==> src/rtl/oled_bus_arbiter.sv <==
// rtl/oled_bus_arbiter.sv - three-port Pmod OLED SPI bus arbiter with guard gap and watchdog
module oled_bus_arbiter #(
    parameter int GUARD   = 2,
    parameter int TIMEOUT = 2**20,
    parameter int TW      = 21
) (
    input  logic       CLK,
    input  logic       RST,
    input  logic [2:0] REQ,
    input  logic [2:0] DONE,
    input  logic [2:0] CS_IN,
    input  logic [2:0] SDO_IN,
    input  logic [2:0] SCLK_IN,
    input  logic [2:0] DC_IN,
    output logic [2:0] GNT,
    output logic       CS,
    output logic       SDO,
    output logic       SCLK,
    output logic       DC,
    output logic       BUSY,
    output logic       TIMEOUT_ERR
);

    localparam logic [1:0] S_IDLE    = 2'd0;
    localparam logic [1:0] S_GRANT   = 2'd1;
    localparam logic [1:0] S_RELEASE = 2'd2;
    localparam int GW = (GUARD > 1) ? $clog2(GUARD) : 1;

    logic [1:0]    state_q, state_d;
    logic [2:0]    gnt_q, gnt_d;
    logic          last2_q, last2_d;
    logic [TW-1:0] wd_q, wd_d;
    logic [GW-1:0] guard_q, guard_d;
    logic          err_q, err_d;
    logic          cs_q, cs_d, sdo_q, sdo_d, sclk_q, sclk_d, dc_q, dc_d;
    logic [2:0]    sel;
    logic          owner_done, owner_drop, wd_exp;

    // Port 0 always wins; ports 1/2 alternate on a tie via the last-served flag
    always_comb begin
        sel = 3'b000;
        if (REQ[0])
            sel = 3'b001;
        else if (REQ[1] && REQ[2])
            sel = last2_q ? 3'b010 : 3'b100;
        else if (REQ[1])
            sel = 3'b010;
        else if (REQ[2])
            sel = 3'b100;
    end

    assign owner_done = |(DONE & gnt_q);
    assign owner_drop = ~|(REQ & gnt_q);
    assign wd_exp     = (wd_q == TW'(TIMEOUT - 1));

    always_comb begin
        state_d = state_q;
        gnt_d   = gnt_q;
        last2_d = last2_q;
        wd_d    = wd_q;
        guard_d = guard_q;
        err_d   = err_q;
        cs_d    = 1'b1;
        sclk_d  = 1'b1;
        sdo_d   = 1'b0;
        dc_d    = 1'b0;
        case (state_q)
            S_IDLE: begin
                if (|REQ) begin
                    state_d = S_GRANT;
                    gnt_d   = sel;
                    wd_d    = '0;
                    if (sel[1] || sel[2])
                        last2_d = sel[2];
                end
            end
            S_GRANT: begin
                // A clean completion outranks a coincident watchdog expiry
                if (owner_done || owner_drop || wd_exp) begin
                    state_d = S_RELEASE;
                    gnt_d   = 3'b000;
                    guard_d = '0;
                    if (!owner_done && !owner_drop)
                        err_d = 1'b1;
                end else begin
                    wd_d   = wd_q + TW'(1);
                    cs_d   = |(CS_IN & gnt_q);
                    sdo_d  = |(SDO_IN & gnt_q);
                    sclk_d = |(SCLK_IN & gnt_q);
                    dc_d   = |(DC_IN & gnt_q);
                end
            end
            S_RELEASE: begin
                if (guard_q == GW'(GUARD - 1))
                    state_d = S_IDLE;
                else
                    guard_d = guard_q + GW'(1);
            end
            default: begin
                state_d = S_IDLE;
                gnt_d   = 3'b000;
            end
        endcase
    end

    always_ff @(posedge CLK) begin
        if (!RST) begin
            state_q <= S_IDLE;
            gnt_q   <= 3'b000;
            last2_q <= 1'b1;
            wd_q    <= '0;
            guard_q <= '0;
            err_q   <= 1'b0;
            cs_q    <= 1'b1;
            sdo_q   <= 1'b0;
            sclk_q  <= 1'b1;
            dc_q    <= 1'b0;
        end else begin
            state_q <= state_d;
            gnt_q   <= gnt_d;
            last2_q <= last2_d;
            wd_q    <= wd_d;
            guard_q <= guard_d;
            err_q   <= err_d;
            cs_q    <= cs_d;
            sdo_q   <= sdo_d;
            sclk_q  <= sclk_d;
            dc_q    <= dc_d;
        end
    end

    assign GNT         = gnt_q;
    assign CS          = cs_q;
    assign SDO         = sdo_q;
    assign SCLK        = sclk_q;
    assign DC          = dc_q;
    assign BUSY        = (state_q != S_IDLE);
    assign TIMEOUT_ERR = err_q;

endmodule
==> config.mk <==
export PLATFORM = asap7
export DESIGN_NAME = oled_bus_arbiter
export DESIGN_NICKNAME = d
export VERILOG_FILES = /design/src/rtl/oled_bus_arbiter.sv
export SDC_FILE = /design/constraint.sdc
export NUM_CORES = 1
export LEC_CHECK = 0
export BUFFER_PORTS_ARGS = -buffer_cell BUFx2_ASAP7_75t_R
export CAP_MARGIN = 20
export CORE_MARGIN = 1.2
export CORE_UTILIZATION = 40
export CORNER = TC
export DETAILED_ROUTE_END_ITERATION = 6
export PLACE_DENSITY_LB_ADDON = 0.25
export SLEW_MARGIN = 0
export SYNTH_ARGS = -nofsm -noshare
export SYNTH_HDL_FRONTEND = slang
export SYNTH_SLANG_ARGS = --single-unit
==> constraint.sdc <==
# times in ps, capacitances in fF
create_clock -name CLK -period 530 [get_ports CLK]
set_input_delay 53 -clock CLK [delete_from_list [all_inputs] [get_ports CLK]]
set_output_delay 53 -clock CLK [all_outputs]
set_load 1 [all_outputs]
# Word-level counts from Yosys, hierarchy flattened
# Index checks and enable logic that the tools add are counted.
# totals
reg_bits	33
latchBits	0
mem_bits_rw	0
romBits	0
elab_cells	71
memories	0
# classes
n_addsub	2
n_mul	0
div	0
order_cmp	0
eq_ne	7
shift	0
n_mux	18
bitwise	9
n_reduce_logical	25
# ops
op	count
$mux W21	2
$pmux W21 S2	1
$reduce_or A3 Y1	8
$add A21 B1 Y21 const B	1
$eq A21 B20 Y1 const B	1
$mux W3	7
$and A3 B3 Y3	6
$reduce_and A3 Y1	5
$pmux W3 S3	1
$ne A2 B2 Y1 const B	4
$mux W2	3
$pmux W2 S3	1
$reduce_bool A2 Y1	3
$logic_or A1 B1 Y1	3
$not A1 Y1	3
$eq A2 B1 Y1 const B	1
$eq A2 B2 Y1 const B	1
$logic_and A1 B1 Y1	2
$logic_not A1 Y1	2
$logic_not A2 Y1	1
$mux W1	2
$pmux W1 S2	1
$reduce_and A2 Y1	1
$add A1 B1 Y1 const B	1

# Longest topological paths before layout
# Gate-level depths: netlist of the first run.
# logic_depth
word_depth	7
depth_mapped	7
ltp_nobuf	6

# Worst setup path before layout of the first run
# OpenSTA, ideal clock, no wires.
# synth_timing
path_type	reg-to-reg
start	register wd_q[13]
end	register wd_q[19]
setup_ps	17.2
arrival_time_ps	290.5
setup_slack_ps	222.2
path_stages_with_launch	7
cell_sequence	DFFHQNx1 OR4x2 OR4x2 OR2x2 OR4x1 XOR2x2 AND2x2
# synth_between
elab_chain_len	4
word_cells_on_any_way	7
classes_between	1 x add/sub; 2 x eq/ne; 2 x mux; 2 x reduce/logical
# synth_lines
item	line_no	source
start: declaration	32	logic [TW-1:0] wd_q, wd_d;
start signal: assignment	122	wd_q <= wd_d;
parallel branches: the longest is 4 deep, another holds $add A21 B1 Y21	--	
# Parallel ways; which one is timed is not known. The select of a mux whose other input is x is not followed.
# A chain may end at the register's enable or synchronous reset.

# Worst setup path after layout of the first run
# layout_timing
start	register wd_q[6]
end	register state_q[1]
# layout_between
elab_chain_len	4
# layout_lines
item	line_no	source
$eq A21 B20 Y1	54	assign wd_exp = (wd_q == TW'(TIMEOUT - 1));
$logic_or A1 B1 Y1	79	if (owner_done || owner_drop || wd_exp) begin
$ne A2 B2 Y1 (no line)	--	
$reduce_and A3 Y1 (no line)	--	
end signal: assignment	119	state_q <= state_d;
end: declaration	29	logic [1:0] state_q, state_d;
# No other way between the ends.

==> metrics.txt, run 1 <==
outcome=complete, no violations; clock root buffer=BUFx2; PD cells=5270 mW/mm^2; max_slew headroom=69.8%; first-pass GRT wire length=760 um; placed insts=265; CP max stage delay=68 ps; vias per inst=6.53; CTS Sinks=33; mapped cell area=25.0 um^2; Worst-Margin Slew=96.5 ps; Simple-Gate Fraction of Synth Area=30.0%; XOR/XNOR Fraction of Synth Area=3.84%; crit-path cells=OR5x1 -> OR5x1 -> OR2x6 -> NAND2x2 -> AO21x1 -> AND2x2; Placed Area=28.1 um^2; CP max stage cell=DFFHQNx1; Synth Net Count=206; clock transition at the registers of the reported paths=32 ps; Seq/Total Area, Yosys=38.4%; ANT cells=0; library cells used by synthesis=34; 1st-iter DRT viols=15; DP Wirelength=349 um; Final GP Congestion=0.561; total power draw=0.153 mW; TritonRoute pass-1 iters=4; commonest non-fill, non-tap cells in the layout=DFFHQNx1 (33), BUFx2 (33), INVx1 (20), AND2x2 (13), OA21x2 (13); top-area cell type share of the netlist area=38.4%; CP arrival=369 ps; compound-cell area share of the yosys netlist=22.0%; CP max FO=15; total gr overflow=0; clock buffer depth=2; CTS Buf Count=5; cell count after synthesis=186; min Tclk post-route=328 ps; via count=1784; largest area contributor in the synthesized netlist=DFFHQNx1; critical path class=flip-flop to flip-flop; Mean Syn Cell Area=0.135 um^2; final WL=468 um; post-route cell area=28.9 um^2; IO Pins=29; critical path's most frequent cell=OR5x1; leakage power total=25.5 nW; port bufs=28; H-Tree Depth=2; Final nets=236; pin count of the biggest net entering global routing=16; critical path capture point type=flip-flop; CP startpoint kind=flip-flop; Die Y=10.3 um; fin crit share=61.8%; Hold Violations, Final=0; fraction of the mapped netlist area in adder cells=0%; CTS tree=built; ANT nets after route=0; vias in the first global route=1712; die area=106 um^2; Worst Hold Class=primary input to flip-flop; peak supply drop=1.14 mV; FP Rows=28; Area contributors post-synth=DFFHQNx1 (38%), OA21x2 (5.3%), AND2x2 (4.5%); DRC Markers=0; postcts setup bufs=0; share of layout cells above drive strength 1=43.3%; Max Cap Viol=0; wire per inst=1.71 um; largest family of logic cells by synthesized area=simple AND/OR/NAND/NOR gates; Post-CTS Resized=0; Max Slew Vio Count=0; final setup fails=0; RSZ-0062 raised after global routing=no; area grow syn2layout=15.6%; Ys Warns=1; clock latency on the worst-skew pair=52 ps; Crit path required time=571 ps; Core ar.=59.2 um^2; skew final=5.35 ps; TNS Setup=0 ps; # hold bufs at CTS=0; Fmax=3050 MHz; total global-route track usage=5.49%; die outline width=10.3 um; Hold Slack=33.8 ps; Synth Register Bits=33; Initial Util=42.3%; Final Non-Filler Cells=273
## routing by layer
layer,global-route usage (%),wire [um]
M2,12.6,202
M3,9.36,206
M4,1.79,24
M5,3.24,34
M6,0,0
M7,0,0
## sequential cells by signal, summed over array words and instances, names as in the netlist
register,cells
SDO,1
guard_q,1
TIMEOUT_ERR,1
state_q,2
wd_q,21
DC,1
SCLK,1
GNT,3
last2_q,1
CS,1
## kinds of logic after synthesis
family | Yosys count
AND/OR/NAND/NOR | 76
AO/OA/AOI/OAI | 46
flip-flops | 33
buffers and inverters | 25
XOR/XNOR | 6
## critical path: cells and delay by family, from the launching register on
| kind | cells | cell delay, ps |
|---|---|---|
| simple gates | 5 | 218 |
| flops | 1 | 68 |
| compound gates | 1 | 30 |
## where the power goes
group / switching (mW) / total [mW] / internal (mW) / leakage (nW)
Sequential: 0.00216 / 0.0780 / 0.0759 / 7.23
Clock: 0.0248 / 0.0491 / 0.0243 / 0.921
Combinational: 0.0133 / 0.0254 / 0.0121 / 17.3
Total: 0.0403 / 0.153 / 0.112 / 25.5
## synth_stat cells, drive strengths merged
cell type  number
AND2           13
XNOR2           2
OR4            10
AOI22           1
NAND2           7
OAI22           1
OAI21           7
OA211           5
INV            20
OR3            11
AOI211          3
AND3           13
AO222           5
NAND3           2
OR2             5
AOI21           4
BUF             5
XOR2            4
AND4            3
NOR2            8
DFFHQN         33
OA21           13
OR5             4
AO21            7
## through the flow
step	util, %	setup WS (ps)
after detailed placement	47.5	204
after CTS	48.9	203
after floorplan	-	222
after global placement	47.5	208
final	48.9	202
after global routing	48.9	193
## worst paths after layout
kind / startpoint / to / slack (ps) / depth (start not counted)
max: wd_q[6]$_SDFFE_PN0P_ / state_q[1]$_SDFFE_PN0P_ / 202 / 6
min: RST / SDO$_SDFF_PP0_ / 34 / 2
max reg2reg: wd_q[6]$_SDFFE_PN0P_ / state_q[1]$_SDFFE_PN0P_ / 202 / 6
min reg2reg: TIMEOUT_ERR$_SDFFE_PN0P_ / TIMEOUT_ERR$_SDFFE_PN0P_ / 53 / 1
## final cells by class
type / instances / area, um^2
Tap cell: 56 / 1.63
Timing Repair Buffer: 28 / 2.04
Multi-Input combinational cell: 128 / 14.0
Clock buffer: 8 / 0.802
Sequential cell: 33 / 9.62
Fill cell: 313 / 30.3
Inverter: 20 / 0.875
(Power assumes the default switching activity.)
==> run 2: changes to the inputs <==
--- a/config.mk
+++ b/config.mk
@@ -5,6 +5,7 @@
 export SDC_FILE = /design/constraint.sdc
 export NUM_CORES = 1
 export LEC_CHECK = 0
+export ABC_AREA = 1
 export BUFFER_PORTS_ARGS = -buffer_cell BUFx2_ASAP7_75t_R
 export CAP_MARGIN = 20
 export CORE_MARGIN = 1.2
==> constraint.sdc (replaced) <==
# times in ps, capacitances in fF
create_clock -name CLK -period 277 [get_ports CLK]
set_input_delay 27.7 -clock CLK [delete_from_list [all_inputs] [get_ports CLK]]
set_output_delay 27.7 -clock CLK [all_outputs]
set_load 1 [all_outputs]
==> metrics.txt, run 2 <==
die area=132 um^2 (+24%); CP max stage delay=66 ps (-3 ps); M2 WL=259 um (+28%); Worst-Margin Slew=68.3 ps (-28.2 ps); Synth Net Count=302 (+47%); Worst Hold Class=primary input to flip-flop; via count=2350 (+32%); Net Sw Frac=33.2% (+6.8 points); Final GP Congestion=0.549 (-2.2%); Initial Util=40.9% (-1.4 points); Placed Area=37.7 um^2 (+34%); Ys Warns=1 (unchanged); Largest register FFs=21 (unchanged); DRC Markers=0 (unchanged); Max Slew Vio Count=0 (unchanged); top-count cell post-synth=NAND2x1; ys async rst share=0% (unchanged); total gr overflow=0 (unchanged); Mean Syn Cell Area=0.117 um^2 (-13%); Crit path required time=324 ps (-247 ps); prevailing post-synth register cell=DFFHQNx1; TritonRoute pass-1 iters=2 (-2); DP Wirelength=441 um (+26%); CTS Buf Count=5 (unchanged); commonest non-fill, non-tap cells in the layout=NAND2x1 (51), INVx1 (43), NOR2x1 (43), BUFx2 (36), DFFHQNx1 (33); WL M4=30 um (+25%); critical path class=flip-flop to flip-flop; cell count after synthesis=282 (+52%); critical path capture point type=flip-flop; CP startpoint kind=flip-flop; RSZ-0062 raised after global routing=yes; combinational power share=26.6% (+9.9 points); Final nets=365 (+55%); 1st-iter DRT viols=21 (+6); die outline width=11.5 um (+11%); CP max stage cell=DFFHQNx1; Hold Violations, Final=0 (unchanged); share of layout cells above drive strength 1=29.2% (-14 points); worst hold start=DC_IN[0]; Seq/Total Area, Yosys=29.3% (-9.2 points); Core ar.=80.4 um^2 (+36%); total power draw=0.310 mW (+100%); Worst Hold Path EP=DC$_SDFF_PP0_; RR Endpoint=wd_q[13]$_SDFFE_PN0P_; vias in the first global route=2230 (+30%); worst r2r src=wd_q[6]$_SDFFE_PN0P_; Area contributors post-synth=DFFHQNx1 (29%), NAND2x1 (14%), NOR2x1 (11%); mapped cell area=32.9 um^2 (+31%); most common cell after layout, fill and taps aside=NAND2x1; library cells used by synthesis=27 (-21%); wire per inst=1.41 um (-18%); max_slew headroom=78.7% (+8.8 points); total global-route track usage=5.62% (+0.13 points); M3 wire len=278 um (+35%); peak supply drop=1.88 mV (+64%); Max Cap Viol=0 (unchanged); Flop pwr share=47.8% (-3.3 points); area grow syn2layout=20.6%; cell internal pwr=0.207 mW (+85%); min Tclk post-route=268 ps (-59.1 ps); CP max FO=20 (+5); CP arrival=315 ps (-53 ps); PD cells=7820 mW/mm^2 (+48%); clock buffer depth=2 (unchanged); clock power share=25.7% (-6.5 points); first-pass GRT wire length=990 um (+30%); final WL=580 um (+24%); largest area contributor in the synthesized netlist=DFFHQNx1; Fmax=3730 MHz (+22%); final setup fails=0 (unchanged); CTS tree=built; skew final=5.28 ps (-0.0656 ps); critical path's most frequent cell=NAND2x1; leakage power total=35.6 nW (+40%); top-area cell type share of the netlist area=29.3% (-9.2 points); worst reg-to-reg path cell count=9 (+3); Synth Register Bits=33 (unchanged); post-route cell area=39.7 um^2 (+37%); crit-path cells=NOR2x1 -> NAND2x1 -> NOR2x2 -> AND2x2 -> NAND2x1 -> AOI21x1 -> BUFx10 -> NAND2x1 -> AOI21x1; CTS Sinks=33 (unchanged); port bufs=28 (unchanged); vias per inst=5.70 (-13%); synth cell count leaders=NAND2x1 (53), INVx1 (43), NOR2x1 (43); clock root buffer=BUFx2; IO Pins=29 (unchanged); clock transition at the registers of the reported paths=33 ps (about the same); pin count of the biggest net entering global routing=21 (+5); fin crit share=96.9% (+35 points); Die Y=11.5 um (+11%); outcome=complete, no violations; ANT cells=0 (unchanged); Reg with most FFs=wd_q; H-Tree Depth=2 (unchanged); clock latency on the worst-skew pair=52 ps (about the same); sw power=0.103 mW (+160%); ANT nets after route=0 (unchanged); TNS Setup=0 ps (unchanged); FP Rows=33 (+18%); R2R setup slack=9 ps (-194 ps); Hold Slack=8.52 ps (-25.2 ps); hold depth=3 (+1)
==> run 2: changes by cell type after synthesis, moves of 5 or more <==
cell     before  now
NAND2x1       6   53
NOR2x1        6   43
AOI21x1       4   30
INVx1        20   43
AND3x1       12    3
OA21x2       13    4
OAI21x1       7   13
AND2x2       13    8
AO21x1        7   12
AO222x2       5    0
OA211x2       5    0
OR3x1        11    6
OR4x1         5    0
==> run 2: worst max-delay path by stage <==
stage / slack, ps / startpoint / to
3_3_place_gp: -6 / wd_q[0]$_SDFFE_PN0P_ / wd_q[8]$_SDFFE_PN0P_
2_1_floorplan: -17 / wd_q[0]$_SDFFE_PN0P_ / wd_q[3]$_SDFFE_PN0P_
3_5_place_dp: -10 / wd_q[0]$_SDFFE_PN0P_ / wd_q[6]$_SDFFE_PN0P_
6_report: 9 / wd_q[6]$_SDFFE_PN0P_ / wd_q[13]$_SDFFE_PN0P_
5_1_grt: -4 / wd_q[17]$_SDFFE_PN0P_ / wd_q[10]$_SDFFE_PN0P_
4_1_cts: 3 / wd_q[3]$_SDFFE_PN0P_ / wd_q[10]$_SDFFE_PN0P_
==> run 2: timing repair <==
action,CTS,global route
gates resized for setup,0,2
setup endpoints to repair,20,19
hold buffers,1,1
cloned,0,0
pin swaps,1,2
setup buffers,4,8
endpoints found under the hold margin,3,1
==> run 2: logic make-up after synthesis <==
group,after synthesis,synth area share (%)
simple gates,124,35.0
compound gates,66,22.8
buf+inv,52,9.53
flops,33,29.3
xor+xnor,7,3.41
==> run 2: critical path: cells and delay by family (launching register included) <==
kind	cells	cell delay (ps)
buffers and inverters	1	35
flip-flops	1	66
AND/OR/NAND/NOR	6	135
AO/OA/AOI/OAI	2	24
==> run 2: layout make-up <==
| class | count | area [um^2] |
|---|---|---|
| repair buffers | 62 | 5.16 |
| well taps | 66 | 1.92 |
| clock inverters | 1 | 0.0729 |
| multi-input cells | 197 | 20.3 |
| inverters | 46 | 2.07 |
| fillers | 443 | 40.7 |
| flip-flops and latches | 33 | 9.62 |
| clock buffers | 7 | 0.554 |
==> run 2: stage by stage <==
stage / std cells / utilization [%] / setup slack, ps
global placement: 390 / 46.9 / -5.59
floorplan: 282 / - / -16.8
detailed placement: 390 / 46.9 / -10.2
CTS: 403 / 48.2 / 2.81
finish: 412 / 49.4 / 8.59
global route: 412 / 49.4 / -4.06
==> run 2: power groups by stage <==
stage,clock [mW],combinational [mW],sequential (mW)
6_report,0.0796,0.0824,0.148
5_1_grt,0.0860,0.0868,0.148
4_1_cts,0.0816,0.0813,0.148
3_5_place_dp,0,0.0746,0.155
3_3_place_gp,0,0.0744,0.155
2_1_floorplan,0,0.0655,0.155
==> run 2: per-layer routing <==
layer | part of all wire (%) | global-route usage (%) | vias up
M5 | 2.1 | 1.70 | 0
M4 | 5.2 | 1.26 | 12
M6 | 0 | 0 | 0
M2 | 45 | 13.2 | 1260
M3 | 48 | 11.1 | 71
M1 | - | - | 1007
M7 | 0 | 0 | -
